==> config.mk <==
export PLATFORM = ihp-sg13g2
export DESIGN_NAME = fetch_dispatch_sequencer_flat
export DESIGN_NICKNAME = d
export VERILOG_FILES = /design/src/rtl/fetch_dispatch_sequencer_if.sv /design/src/rtl/fetch_dispatch_sequencer.sv /design/src/flat_wrapper.sv
export SDC_FILE = /design/constraint.sdc
export NUM_CORES = 1
export LEC_CHECK = 0
export BUFFER_PORTS_ARGS = -buffer_cell sg13g2_buf_2
export CORE_UTILIZATION = 45
export CTS_BUF_LIST = sg13g2_buf_4 sg13g2_buf_8
export CTS_CLUSTER_DIAMETER = 60
export CTS_CLUSTER_SIZE = 5
export DETAILED_ROUTE_END_ITERATION = 16
export HOLD_SLACK_MARGIN = 0.06
export PLACE_DENSITY = 0.72
export SLEW_MARGIN = 20
export SYNTH_ARGS = -nofsm -noshare
export SYNTH_HDL_FRONTEND = slang
export SYNTH_SLANG_ARGS = --single-unit
export TNS_END_PERCENT = 30
==> constraint.sdc <==
create_clock -name clock -period 1.2 [get_ports clock]
set_input_delay 0.12 -clock clock [delete_from_list [all_inputs] [get_ports clock]]
set_output_delay 0.12 -clock clock [all_outputs]
set_load 0.01 [all_outputs]
==> src/rtl/fetch_dispatch_sequencer_if.sv <==
// Control and handshake bundle between the fetch/dispatch sequencer and the datapath/execution units.
// master: sequencer side (drives enables and unit starts); slave: datapath side.
interface fetch_dispatch_sequencer_if #(
    parameter int OPCODE_W  = 4,
    parameter int NUM_UNITS = 6
) ();
    logic                 start;
    logic                 halt_req;
    logic [OPCODE_W-1:0]  opcode;
    logic                 mfc;
    logic                 done;
    logic                 pc_out_en;
    logic                 mar_in_en;
    logic                 rw;
    logic                 mem_en;
    logic                 mdr_out_en;
    logic                 ir_in_en;
    logic                 pc_inc_en;
    logic [NUM_UNITS-1:0] unit_start;
    logic                 illegal_op;
    logic                 mfc_timeout_err;
    logic                 busy;
    logic [15:0]          retired_count;

    modport master (
        input  start, halt_req, opcode, mfc, done,
        output pc_out_en, mar_in_en, rw, mem_en, mdr_out_en, ir_in_en, pc_inc_en,
               unit_start, illegal_op, mfc_timeout_err, busy, retired_count
    );

    modport slave (
        output start, halt_req, opcode, mfc, done,
        input  pc_out_en, mar_in_en, rw, mem_en, mdr_out_en, ir_in_en, pc_inc_en,
               unit_start, illegal_op, mfc_timeout_err, busy, retired_count
    );
endinterface

==> src/rtl/fetch_dispatch_sequencer.sv <==
// Fetches one instruction, dispatches it to an execution FSM through a configurable map, repeats until halted.
// First unit_start SETUP_CYCLES+5 cycles after start; stalls on mfc (bounded by MFC_TIMEOUT) and on done.
module fetch_dispatch_sequencer #(
    parameter int OPCODE_W     = 4,
    parameter int NUM_UNITS    = 6,
    parameter int SETUP_CYCLES = 2,
    parameter int MFC_TIMEOUT  = 15,
    parameter logic [4*(2**OPCODE_W)-1:0] DISPATCH_MAP = 64'hFF54_3211_0000_000F
) (
    input  logic                        clock,
    input  logic                        reset,
    fetch_dispatch_sequencer_if.master  bus
);

    localparam int CNT_MAX = (SETUP_CYCLES > MFC_TIMEOUT) ? SETUP_CYCLES : MFC_TIMEOUT;
    localparam int CNT_W   = (CNT_MAX < 2) ? 1 : $clog2(CNT_MAX);

    typedef enum logic [3:0] {
        S_IDLE,
        S_ADDR,
        S_READ,
        S_WAIT_MFC,
        S_LOAD_IR,
        S_DECODE,
        S_DISPATCH,
        S_EXEC,
        S_ERROR
    } state_t;

    state_t              state_q, state_d;
    logic [CNT_W-1:0]    cnt_q, cnt_d;
    logic [OPCODE_W-1:0] op_q, op_d;
    logic                illegal_q, illegal_d;
    logic                tmo_q, tmo_d;
    logic [15:0]         retired_q, retired_d;

    logic                 pc_out_en_o, mar_in_en_o, rw_o, mem_en_o;
    logic                 mdr_out_en_o, ir_in_en_o, pc_inc_en_o, busy_o;
    logic [NUM_UNITS-1:0] unit_start_o;

    function automatic logic [3:0] map_entry(input logic [OPCODE_W-1:0] op);
        return DISPATCH_MAP[{op, 2'b00} +: 4];
    endfunction

    // 4'hF is reserved as "illegal" even when NUM_UNITS would otherwise reach it.
    function automatic logic entry_legal(input logic [3:0] e);
        return (e != 4'hF) && (int'(e) < NUM_UNITS);
    endfunction

    always_ff @(posedge clock or negedge reset) begin
        if (!reset) begin
            state_q   <= S_IDLE;
            cnt_q     <= '0;
            op_q      <= '0;
            illegal_q <= 1'b0;
            tmo_q     <= 1'b0;
            retired_q <= 16'd0;
        end else begin
            state_q   <= state_d;
            cnt_q     <= cnt_d;
            op_q      <= op_d;
            illegal_q <= illegal_d;
            tmo_q     <= tmo_d;
            retired_q <= retired_d;
        end
    end

    always_comb begin
        state_d   = state_q;
        cnt_d     = cnt_q;
        op_d      = op_q;
        illegal_d = illegal_q;
        tmo_d     = tmo_q;
        retired_d = retired_q;
        case (state_q)
            S_IDLE: begin
                if (bus.start) state_d = S_ADDR;
            end
            S_ERROR: begin
                if (bus.start) begin
                    state_d   = S_ADDR;
                    illegal_d = 1'b0;
                    tmo_d     = 1'b0;
                end
            end
            S_ADDR: begin
                state_d = S_READ;
                cnt_d   = '0;
            end
            S_READ: begin
                if (cnt_q == CNT_W'(SETUP_CYCLES - 1)) begin
                    state_d = S_WAIT_MFC;
                    cnt_d   = '0;
                end else begin
                    cnt_d = cnt_q + 1'b1;
                end
            end
            S_WAIT_MFC: begin
                // mfc takes priority over an expiry in the same cycle
                if (bus.mfc) begin
                    state_d = S_LOAD_IR;
                end else if ((MFC_TIMEOUT != 0) && (cnt_q == CNT_W'(MFC_TIMEOUT - 1))) begin
                    state_d = S_ERROR;
                    tmo_d   = 1'b1;
                end else begin
                    cnt_d = cnt_q + 1'b1;
                end
            end
            S_LOAD_IR: begin
                state_d = S_DECODE;
            end
            S_DECODE: begin
                op_d = bus.opcode;
                if (entry_legal(map_entry(bus.opcode))) begin
                    state_d = S_DISPATCH;
                end else begin
                    state_d   = S_ERROR;
                    illegal_d = 1'b1;
                end
            end
            S_DISPATCH: begin
                state_d   = S_EXEC;
                retired_d = retired_q + 16'd1;
            end
            S_EXEC: begin
                if (bus.done) state_d = bus.halt_req ? S_IDLE : S_ADDR;
            end
            default: begin
                state_d = S_IDLE;
            end
        endcase
    end

    always_comb begin
        pc_out_en_o  = 1'b0;
        mar_in_en_o  = 1'b0;
        rw_o         = 1'b0;
        mem_en_o     = 1'b0;
        mdr_out_en_o = 1'b0;
        ir_in_en_o   = 1'b0;
        pc_inc_en_o  = 1'b0;
        busy_o       = 1'b1;
        case (state_q)
            S_IDLE:     busy_o = 1'b0;
            S_ERROR:    busy_o = 1'b0;
            S_ADDR: begin
                pc_out_en_o = 1'b1;
                mar_in_en_o = 1'b1;
            end
            S_READ: begin
                rw_o     = 1'b1;
                mem_en_o = 1'b1;
            end
            S_WAIT_MFC: begin
                rw_o         = 1'b1;
                mem_en_o     = 1'b1;
                mdr_out_en_o = 1'b1;
            end
            S_LOAD_IR: begin
                mem_en_o     = 1'b1;
                mdr_out_en_o = 1'b1;
                ir_in_en_o   = 1'b1;
                pc_inc_en_o  = 1'b1;
            end
            default: ;
        endcase
    end

    // DISPATCH is only entered with a legal entry, so this is one-hot by construction.
    always_comb begin
        unit_start_o = '0;
        for (int u = 0; u < NUM_UNITS; u++) begin
            unit_start_o[u] = (state_q == S_DISPATCH) && (map_entry(op_q) == 4'(u));
        end
    end

    assign bus.pc_out_en       = pc_out_en_o;
    assign bus.mar_in_en       = mar_in_en_o;
    assign bus.rw              = rw_o;
    assign bus.mem_en          = mem_en_o;
    assign bus.mdr_out_en      = mdr_out_en_o;
    assign bus.ir_in_en        = ir_in_en_o;
    assign bus.pc_inc_en       = pc_inc_en_o;
    assign bus.unit_start      = unit_start_o;
    assign bus.illegal_op      = illegal_q;
    assign bus.mfc_timeout_err = tmo_q;
    assign bus.busy            = busy_o;
    assign bus.retired_count   = retired_q;

endmodule

==> src/flat_wrapper.sv <==
// flat-port wrapper written by rule: the top's interface ports become plain ports
module fetch_dispatch_sequencer_flat 
#(
    parameter int OPCODE_W     = 4,
    parameter int NUM_UNITS    = 6,
    parameter int SETUP_CYCLES = 2,
    parameter int MFC_TIMEOUT  = 15,
    parameter logic [4*(2**OPCODE_W)-1:0] DISPATCH_MAP = 64'hFF54_3211_0000_000F
)
  (clock, reset, bus_start, bus_halt_req, bus_opcode, bus_mfc, bus_done, bus_pc_out_en, bus_mar_in_en, bus_rw, bus_mem_en, bus_mdr_out_en, bus_ir_in_en, bus_pc_inc_en, bus_unit_start, bus_illegal_op, bus_mfc_timeout_err, bus_busy, bus_retired_count);
  fetch_dispatch_sequencer_if #(.OPCODE_W(OPCODE_W), .NUM_UNITS(NUM_UNITS)) bus_i ();
  input  logic clock;
  input  logic reset;
  input wire logic [$bits(bus_i.start)-1:0] bus_start;
  input wire logic [$bits(bus_i.halt_req)-1:0] bus_halt_req;
  input wire logic [$bits(bus_i.opcode)-1:0] bus_opcode;
  input wire logic [$bits(bus_i.mfc)-1:0] bus_mfc;
  input wire logic [$bits(bus_i.done)-1:0] bus_done;
  output wire logic [$bits(bus_i.pc_out_en)-1:0] bus_pc_out_en;
  output wire logic [$bits(bus_i.mar_in_en)-1:0] bus_mar_in_en;
  output wire logic [$bits(bus_i.rw)-1:0] bus_rw;
  output wire logic [$bits(bus_i.mem_en)-1:0] bus_mem_en;
  output wire logic [$bits(bus_i.mdr_out_en)-1:0] bus_mdr_out_en;
  output wire logic [$bits(bus_i.ir_in_en)-1:0] bus_ir_in_en;
  output wire logic [$bits(bus_i.pc_inc_en)-1:0] bus_pc_inc_en;
  output wire logic [$bits(bus_i.unit_start)-1:0] bus_unit_start;
  output wire logic [$bits(bus_i.illegal_op)-1:0] bus_illegal_op;
  output wire logic [$bits(bus_i.mfc_timeout_err)-1:0] bus_mfc_timeout_err;
  output wire logic [$bits(bus_i.busy)-1:0] bus_busy;
  output wire logic [$bits(bus_i.retired_count)-1:0] bus_retired_count;
  assign bus_i.start = bus_start;
  assign bus_i.halt_req = bus_halt_req;
  assign bus_i.opcode = bus_opcode;
  assign bus_i.mfc = bus_mfc;
  assign bus_i.done = bus_done;
  assign bus_pc_out_en = bus_i.pc_out_en;
  assign bus_mar_in_en = bus_i.mar_in_en;
  assign bus_rw = bus_i.rw;
  assign bus_mem_en = bus_i.mem_en;
  assign bus_mdr_out_en = bus_i.mdr_out_en;
  assign bus_ir_in_en = bus_i.ir_in_en;
  assign bus_pc_inc_en = bus_i.pc_inc_en;
  assign bus_unit_start = bus_i.unit_start;
  assign bus_illegal_op = bus_i.illegal_op;
  assign bus_mfc_timeout_err = bus_i.mfc_timeout_err;
  assign bus_busy = bus_i.busy;
  assign bus_retired_count = bus_i.retired_count;
  fetch_dispatch_sequencer #(.OPCODE_W(OPCODE_W), .NUM_UNITS(NUM_UNITS), .SETUP_CYCLES(SETUP_CYCLES), .MFC_TIMEOUT(MFC_TIMEOUT), .DISPATCH_MAP(DISPATCH_MAP)) u_core (.clock(clock), .reset(reset), .bus(bus_i));
endmodule
==> run summary, run 1 <==
status: finished, violations left
failing checks: negative setup slack
simple-gate share of the synthesized area: 24.9%
die footprint: 13100 µm²
Worst R2R Path Depth: 5
antenna-violating nets left: 0
RR Startpoint: u_core.bus.retired_count[1]
Clk pin slew, worst setup/hold paths: 40 ps
Metal2 WL: 3000 µm
Syn Nets: 177
Root Driver: buf_4
number of hold violations in the final report: 0
Syn Inst Count: 167
TritonCTS clock tree: done
Core Area: 5990 µm²
Ports: 42
initial core utilization: 47.6%
flop and latch count out of synthesis: 30
maximum VDD drop: 10.8 mV
most common cell after layout, fill and taps aside: buf_2
dpl hpwl: 4240 µm
Tap Cells: 0
GR Util All Layers: 6.30%
worst min path class: input pin to flip-flop
worst slew pin tran: 274 ps
Clock Path Buffers: 2
total number of yosys warnings: 1
via/cell ratio: 6.03
Worst setup EP type: output pin
Antenna diodes: 0
CP endpoint: bus_unit_start[4]
final setup violation count: 1
most frequent cells in the layout: buf_2, dfrbpq_1, buf_1, nand2_1, xnor2_1
sequential share of the synthesized area: 51.5%
main combinational cell family by area after synthesis: simple AND/OR/NAND/NOR gates
layout cell share with drive strength beyond 1: 28.6%
Top Metal Used: Metal4
Mapped Area: 2850 µm²
Routed WL: 5490 µm
Nets: 251
initial antenna violation count: 0
Post-CTS Hold Buffers: 0
Worst R2R End: u_core.bus.retired_count[15]
gp weighted congestion: 0.477
global-route wire length before repair: 8990 µm
Die Y: 115 µm
power density over the cells: 982 nW/µm²
post-synthesis mux area share: 3.18%
Critical Path Start Type: flip-flop
worst setup path class: flip-flop to output pin
Cell variety after synth: 29
unrepaired setup endpoints after global routing: yes
Via Count: 1454
TritonRoute pass-1 iters: 6
Max-Cap Viols: 0
f_max: 827 MHz
Syn Area/Cell: 17.1 µm²
xor and xnor area share after synthesis: 8.14%
main flop type after synthesis: dfrbpq_1
Slew Viols, Final: 0
Rel. slew slack: 89.1%
PortBufs: 41
# fillers: 332
Setup crit start: u_core.state_q[1]
CP required: 1080 ps
P_leak: 0.166 µW
Num CTS Buffers: 9
worst skew pair latency: 210 ps
DRC marker count from the first detailed-route iteration: 119
WL/cell: 22.8 µm
Overflow after GRT: 0
Setup WS pre-CTS: 53.5 ps
CTS H-tree depth: 3
max-fanout violation count: 0
arrival time of the worst setup path: 1090 ps
# DRC: 0
flop-to-flop setup slack: 50 ps
vias in the first global route: 1506
Site Rows: 20
pin count of the biggest net entering global routing: 9
Tcrit/Tclk final: 101%
WL Metal3: 2360 µm
Final Skew: 3.22 ps
setup ws final: -8.98 ps
utilization after layout: 60.5%
Num Clock Sinks: 30
min cycle time layout: 1210 ps
Layout area overhead: 26.9%
Detail Route Metal4 WL: 131 µm
maximum fanout along the worst path: 8
complex-gate fraction of the synthesized area: 7.82%
Die X: 115 µm
==> worst min-delay path by stage <==
stage                                            start  slack [ps]                      endpoint  depth (start not counted)
after detailed placement  u_core.bus.retired_count[15]         270  u_core.bus.retired_count[15]                          1
final                                    bus_opcode[0]         110                u_core.op_q[0]                          2
after global routing                     bus_opcode[0]          90                u_core.op_q[0]                          2
after CTS                                bus_opcode[3]         100                u_core.op_q[3]                          2
after floorplan                                  reset         220         u_core.bus.illegal_op                          0
after global placement    u_core.bus.retired_count[15]         270  u_core.bus.retired_count[15]                          1
==> state kept, by name, indices dropped and copies added, names as in the netlist <==
signal                      flops
u_core.bus.retired_count       16
u_core.cnt_q                    4
u_core.op_q                     4
u_core.state_q                  4
u_core.bus.illegal_op           1
u_core.bus.mfc_timeout_err      1
==> logic make-up after synthesis <==
logic type	count (synthesis)
AOI/OAI and AO/OA	23
buffers and inverters	17
and+or+nand+nor	76
xor gates and xnor gates	16
muxes	5
DFF	30
==> final cells by class <==
class	instances	area, µm²	share of cell area, %
inverter	11	61.7	1.70
timing repair buffer	69	626	17.3
multi-input combinational	120	1310	36.3
clock buffer	9	131	3.61
sequential	30	1480	40.8
clock inverter	2	10.9	0.301
==> per-stage QoR <==
step	hold slack, ps	std cells	TNS (ps)	power, µW	cell area, µm²
after global routing	88.3	241	-891	3780	3620
after floorplan	217	167	0	2540	2850
final	107	241	-8.98	3550	3620
after detailed placement	272	221	0	2900	3300
after CTS	101	234	0	3460	3490
after global placement	274	221	0	2860	3300
==> metal layers <==
metal   track usage [%]  up-vias
Metal3             9.57       33
Metal2             16.4      668
Metal1                -      753
Metal5                0        -
Metal4                0        0
==> synth_stat cells (7+ instances only) <==
master | instances | share of area (%)
nor3_1 | 8 | 2.5
a21oi_1 | 7 | 2.2
nand2_1 | 15 | 3.8
nor4_1 | 7 | 2.7
dfrbpq_1 | 30 | 52
o21ai_1 | 11 | 3.5
inv_1 | 11 | 2.1
nand2b_1 | 7 | 2.2
nand3_1 | 7 | 2.2
nor2_1 | 9 | 2.3
xnor2_1 | 13 | 6.6
==> power breakdown <==
part | internal, µW | switching, µW
Clock | 278 | 223
Sequential | 1730 | 164
Combinational | 557 | 600
==> critical path: stages, from the launching register on <==
cell and delay, ps:
dfrbpq_2 200, buf_8 80, nand2b_1 100, nor2_2 100, nand2_2 100, buf_1 90
nor4_2 90, buf_2 120
==> timing repair <==
item | CTS | global route
setup buffers | 2 | 7
setup endpoints to repair | 7 | 14
pin swaps | 1 | 9
gates resized for setup | 6 | 12
Power figures use the tool's default switching activity.
==> inputs of run 2 (changes only) <==
- CELL_PAD_IN_SITES_DETAIL_PLACEMENT: default -> 1
- CELL_PAD_IN_SITES_GLOBAL_PLACEMENT: default -> 1
- CORE_UTILIZATION: 45 -> 39
- PLACE_DENSITY: 0.72 -> default
- PLACE_DENSITY_LB_ADDON: default -> 0.1
==> run summary, run 2 (same netlist as run 1, synthesis figures left out) <==
status: finished clean
worst skew pair latency: 210 ps (about the same)
Layout area overhead: 27.5%
worst setup path class: flip-flop to flip-flop
Ports: 42 (unchanged)
worst min path class: input pin to flip-flop
most common cell after layout, fill and taps aside: buf_2
Metal2 WL: 3380 µm (+13%)
max-fanout violation count: 0 (unchanged)
dpl hpwl: 4740 µm (+12%)
die footprint: 14500 µm² (+11%)
Clk pin slew, worst setup/hold paths: 40 ps (about the same)
final setup violation count: 0 (-1)
Worst path max stage delay: 190 ps (about the same)
Routed WL: 5930 µm (+7.9%)
worst slew pin tran: 269 ps (-5.52 ps)
Core Area: 7070 µm² (+18%)
Non-Filler Instances: 245 (+1.7%)
CP required: 1300 ps (+220 ps)
Tcrit/Tclk final: 95.7% (-5.1 points)
post-route cell area: 3640 µm² (+0.45%)
antenna-violating nets left: 0 (unchanged)
Final Skew: 3.40 ps (+0.181 ps)
Tap Cells: 0 (unchanged)
WL Metal3: 2460 µm (+4.2%)
WL/cell: 24.2 µm (+6.1%)
Antenna diodes: 0 (unchanged)
initial antenna violation count: 0 (unchanged)
Num Clock Sinks: 30 (unchanged)
final setup TNS: 0 ps (+8.98 ps)
P_leak: 0.212 µW (+28%)
most frequent cells in the layout: buf_2, buf_1, dfrbpq_1, nand2_1, xnor2_1
Overflow after GRT: 0 (unchanged)
Root Driver: buf_4
DP Area: 3320 µm² (+0.77%)
number of hold violations in the final report: 0 (unchanged)
Post-CTS Hold Buffers: 0 (unchanged)
Register Area: 1480 µm² (+0.25%)
f_max: 871 MHz (+5.3%)
maximum fanout along the worst path: 3 (-5)
maximum VDD drop: 7.14 mV (-34%)
Rel. slew slack: 89.3% (+0.22 points)
CP Cell Sequence: and4_1, nand4_1, nor4_2, buf_2, nand3_1, xnor2_1
Detail Route Metal4 WL: 88 µm (-33%)
Die X: 121 µm (+5.2%)
kind of cell adding the most delay to the critical path: simple AND/OR/NAND/NOR gates
Slew Viols, Final: 0 (unchanged)
Max-Cap Viols: 0 (unchanged)
gp weighted congestion: 0.466 (-2.2%)
Num CTS Buffers: 9 (unchanged)
Multi-input gate area: 1320 µm² (+0.83%)
initial core utilization: 40.4% (-7.3 points)
power density over the cells: 985 nW/µm² (+0.33%)
Min Hold Slack: 105 ps (-2.68 ps)
Worst setup EP type: flip-flop
unrepaired setup endpoints after global routing: yes
Via Count: 1393 (-4.2%)
Clock Path Buffers: 2 (unchanged)
GR Util All Layers: 6.11% (-0.19 points)
Nets: 255 (+1.6%)
layout cell share with drive strength beyond 1: 31.0% (+2.4 points)
arrival time of the worst setup path: 1250 ps (+160 ps)
DRC marker count from the first detailed-route iteration: 48 (-60%)
TritonCTS clock tree: done
global-route wire length before repair: 9770 µm (+8.7%)
Site Rows: 22 (+10%)
max reg flops: 16 (unchanged)
vias in the first global route: 1543 (+2.5%)
# DRC: 0 (unchanged)
DP Cell Count: 225 (+1.8%)
PortBufs: 41 (unchanged)
Die Y: 121 µm (+5.2%)
pin count of the biggest net entering global routing: 9 (unchanged)
# fillers: 485 (+46%)
via/cell ratio: 5.69 (-5.8%)
Critical Path Start Type: flip-flop
slowest cell on the critical path: dfrbpq_2
CTS H-tree depth: 3 (unchanged)
min cycle time layout: 1150 ps (-60.9 ps)
Buf+Inv Stages, Crit Path: 1 (-2)
TritonRoute pass-1 iters: 5 (-1)
[run 2: path summary, 6_finish.rpt]
| path | endpoint | startpoint | cells past startpoint | slack, ps |
|---|---|---|---|---|
| worst max-delay path | u_core.bus.retired_count[14] | u_core.bus.retired_count[1] | 6 | 50 |
| worst min-delay path | u_core.op_q[0] | bus_opcode[0] | 2 | 100 |
| worst max register to register | u_core.bus.retired_count[14] | u_core.bus.retired_count[1] | 6 | 50 |
| worst min register to register | u_core.bus.retired_count[15] | u_core.bus.retired_count[15] | 1 | 290 |
| max in group asynchronous | u_core.op_q[0] | reset | 2 | 770 |
| min in group asynchronous | u_core.state_q[2] | reset | 1 | 130 |
[run 2: metal layers]
layer	vias to the layer above	track usage [%]	part of all wire [%]
Metal5	-	0	0
Metal4	0	0	1.5
Metal3	12	9.23	42
Metal2	625	16.0	57
Metal1	756	-	-
[run 2: through the flow]
stage | util, % | total power (µW) | worst slack, ps
after CTS | 49.6 | 3520 | -2.12
final | 51.5 | 3580 | 51.9
after global placement | 47.0 | 2890 | 54.8
after detailed placement | 47.0 | 2950 | 8.03
after floorplan | - | 2540 | 12.3
after global routing | 51.5 | 3820 | -59.1
[run 2: repair_timing]
action	4_1_cts	5_1_grt
setup buffers	2	7
pin swaps	0	5
gates resized for setup	4	19
setup endpoints to repair	8	21
[run 2: power breakdown]
part           switching [µW]  internal, µW
clock network             237           279
registers                 175          1730
logic                     605           551
total                    1020          2560
[run 2: layout make-up]
| type | count | share of cell area [%] |
|---|---|---|
| Multi-Input combinational cell | 120 | 36.4 |
| Clock buffer | 9 | 3.59 |
| Clock inverter | 2 | 0.299 |
| Sequential cell | 30 | 40.7 |
| Inverter | 11 | 1.70 |
| Timing Repair Buffer | 73 | 17.3 |
==> inputs of run 3 (changes only) <==
- BUFFER_PORTS_ARGS: -buffer_cell sg13g2_buf_2 -> default
- CORE_UTILIZATION: 39 -> 45
- DONT_BUFFER_PORTS: default -> 1
==> run summary, run 3 (same netlist as run 1, synthesis figures left out) <==
number of hold violations in the final report: 0 (unchanged)
DRC marker count from the first detailed-route iteration: 64 (+33%)
Worst setup EP type: flip-flop
maximum fanout along the worst path: 4 (+1)
Die X: 115 µm (-4.9%)
Critical Path Start Type: flip-flop
final setup violation count: 0 (unchanged)
Non-Filler Instances: 214 (-13%)
worst setup path class: flip-flop to flip-flop
# DRC: 0 (unchanged)
f_max: 846 MHz (-2.8%)
power density over the cells: 998 nW/µm² (+1.3%)
Num Clock Sinks: 30 (unchanged)
unrepaired setup endpoints after global routing: yes
die footprint: 13100 µm² (-9.6%)
Overflow after GRT: 0 (unchanged)
max-fanout violation count: 0 (unchanged)
CTS H-tree depth: 3 (unchanged)
slowest cell on the critical path: nor4_2
GR Util All Layers: 6.23% (+0.13 points)
P_leak: 0.159 µW (-25%)
layout cell share with drive strength beyond 1: 14.5% (-17 points)
Site Rows: 20 (-9.1%)
most frequent cells in the layout: dfrbpq_1, buf_1, nand2_1, xnor2_1, inv_1
DP Cell Count: 188 (-16%)
Max-Cap Viols: 0 (unchanged)
worst skew pair latency: 220 ps (about the same)
Antenna diodes: 0 (unchanged)
TritonRoute pass-1 iters: 4 (-1)
CP required: 1300 ps (about the same)
Root Driver: buf_4
Tap Cells: 0 (unchanged)
Slew Viols, Final: 0 (unchanged)
status: finished clean
arrival time of the worst setup path: 1290 ps (+40 ps)
Tcrit/Tclk final: 98.5% (+2.8 points)
initial antenna violation count: 0 (unchanged)
Rel. slew slack: 87.1% (-2.2 points)
vias in the first global route: 1391 (-9.9%)
PortBufs: 0 (-100%)
Via Count: 1316 (-5.5%)
cell mode on critical path: nand4_1
Nets: 224 (-12%)
Clock Path Buffers: 2 (unchanged)
Core Area: 5990 µm² (-15%)
TritonCTS clock tree: done
Die Y: 115 µm (-4.9%)
pin count of the biggest net entering global routing: 31 (+22)
worst min path class: input pin to flip-flop
antenna-violating nets left: 0 (unchanged)
WL/cell: 26.8 µm (+11%)
gp weighted congestion: 0.478 (+2.4%)
max reg flops: 16 (unchanged)
dpl hpwl: 4210 µm (-11%)
Worst path max stage delay: 210 ps (+20 ps)
Ports: 42 (unchanged)
maximum VDD drop: 3.55 mV (-50%)
most common cell after layout, fill and taps aside: dfrbpq_1
CP Cell Sequence: and4_1, nand4_1, nor4_2, nand4_1, xnor2_1
final setup TNS: 0 ps (unchanged)
via/cell ratio: 6.15 (+8.2%)
Num CTS Buffers: 9 (unchanged)
initial core utilization: 47.6% (+7.3 points)
Layout area overhead: 18.3%
Clk pin slew, worst setup/hold paths: 40 ps (about the same)
Routed WL: 5730 µm (-3.3%)
flop-to-flop setup slack: 20 ps (-30 ps)
utilization after layout: 56.4% (+4.9 points)
Tot Pwr: 3370 µW (-6.0%)
worst slew pin tran: 323 ps (+54.9 ps)
Final Skew: 2.18 ps (-1.22 ps)
global-route wire length before repair: 8680 µm (-11%)
min cycle time layout: 1180 ps (+33.4 ps)
-- run 3: through the flow --
| stage | setup WS [ps] | area (µm²) | hold WS [ps] |
|---|---|---|---|
| 6_report | 18.5 | 3370 | 79.6 |
| 5_1_grt | -79.1 | 3370 | 70.7 |
| 4_1_cts | -8.71 | 3260 | 78.1 |
| 3_5_place_dp | 25.3 | 3000 | 236 |
| 3_3_place_gp | 71.5 | 3000 | 233 |
| 2_1_floorplan | 12.3 | 2850 | 217 |
-- run 3: layout make-up --
cell class	count	area, µm²
Sequential cell	30	1470
Inverter	11	61.7
Timing Repair Buffer	42	381
Clock buffer	9	131
Clock inverter	2	10.9
Fill cell	407	2610
Multi-Input combinational cell	120	1320
-- run 3: critical path, delay by kind of cell, from the launching register on --
kind,cells,cell delay [ps]
flip-flops,1,180
XOR/XNOR,1,120
AND/OR/NAND/NOR,4,750
-- run 3: power by group --
part | switching, µW | internal, µW | total, µW
Clock | 242 | 278 | 520
Combinational | 556 | 402 | 958
Sequential | 167 | 1720 | 1890
Total | 965 | 2400 | 3370
-- run 3: worst paths after layout --
path / start / endpoint / cells after the start
worst max-delay path: u_core.bus.retired_count[3] / u_core.bus.retired_count[15] / 5
worst min-delay path: bus_start / u_core.state_q[1] / 2
worst max register to register: u_core.bus.retired_count[3] / u_core.bus.retired_count[15] / 5
worst min register to register: u_core.bus.retired_count[15] / u_core.bus.retired_count[15] / 1
max in group asynchronous: reset / u_core.bus.retired_count[8] / 3
min in group asynchronous: reset / u_core.bus.retired_count[2] / 2
-- run 3: repair_timing --
item,in CTS,in global routing
setup buffers,0,4
endpoints found under the hold margin,35,0
pin swaps,1,3
resized for setup,5,7
hold buffers,6,0
endpoints found under the setup margin,6,12
-- run 3: routing by layer --
| layer | wire [µm] | vias to the layer above | global-route usage [%] | share of wire [%] |
|---|---|---|---|---|
| Metal1 | - | 695 | - | - |
| Metal5 | 0 | - | 0 | 0 |
| Metal4 | 95 | 0 | 0 | 1.7 |
| Metal3 | 2530 | 17 | 9.77 | 44 |
| Metal2 | 3110 | 604 | 15.9 | 54 |
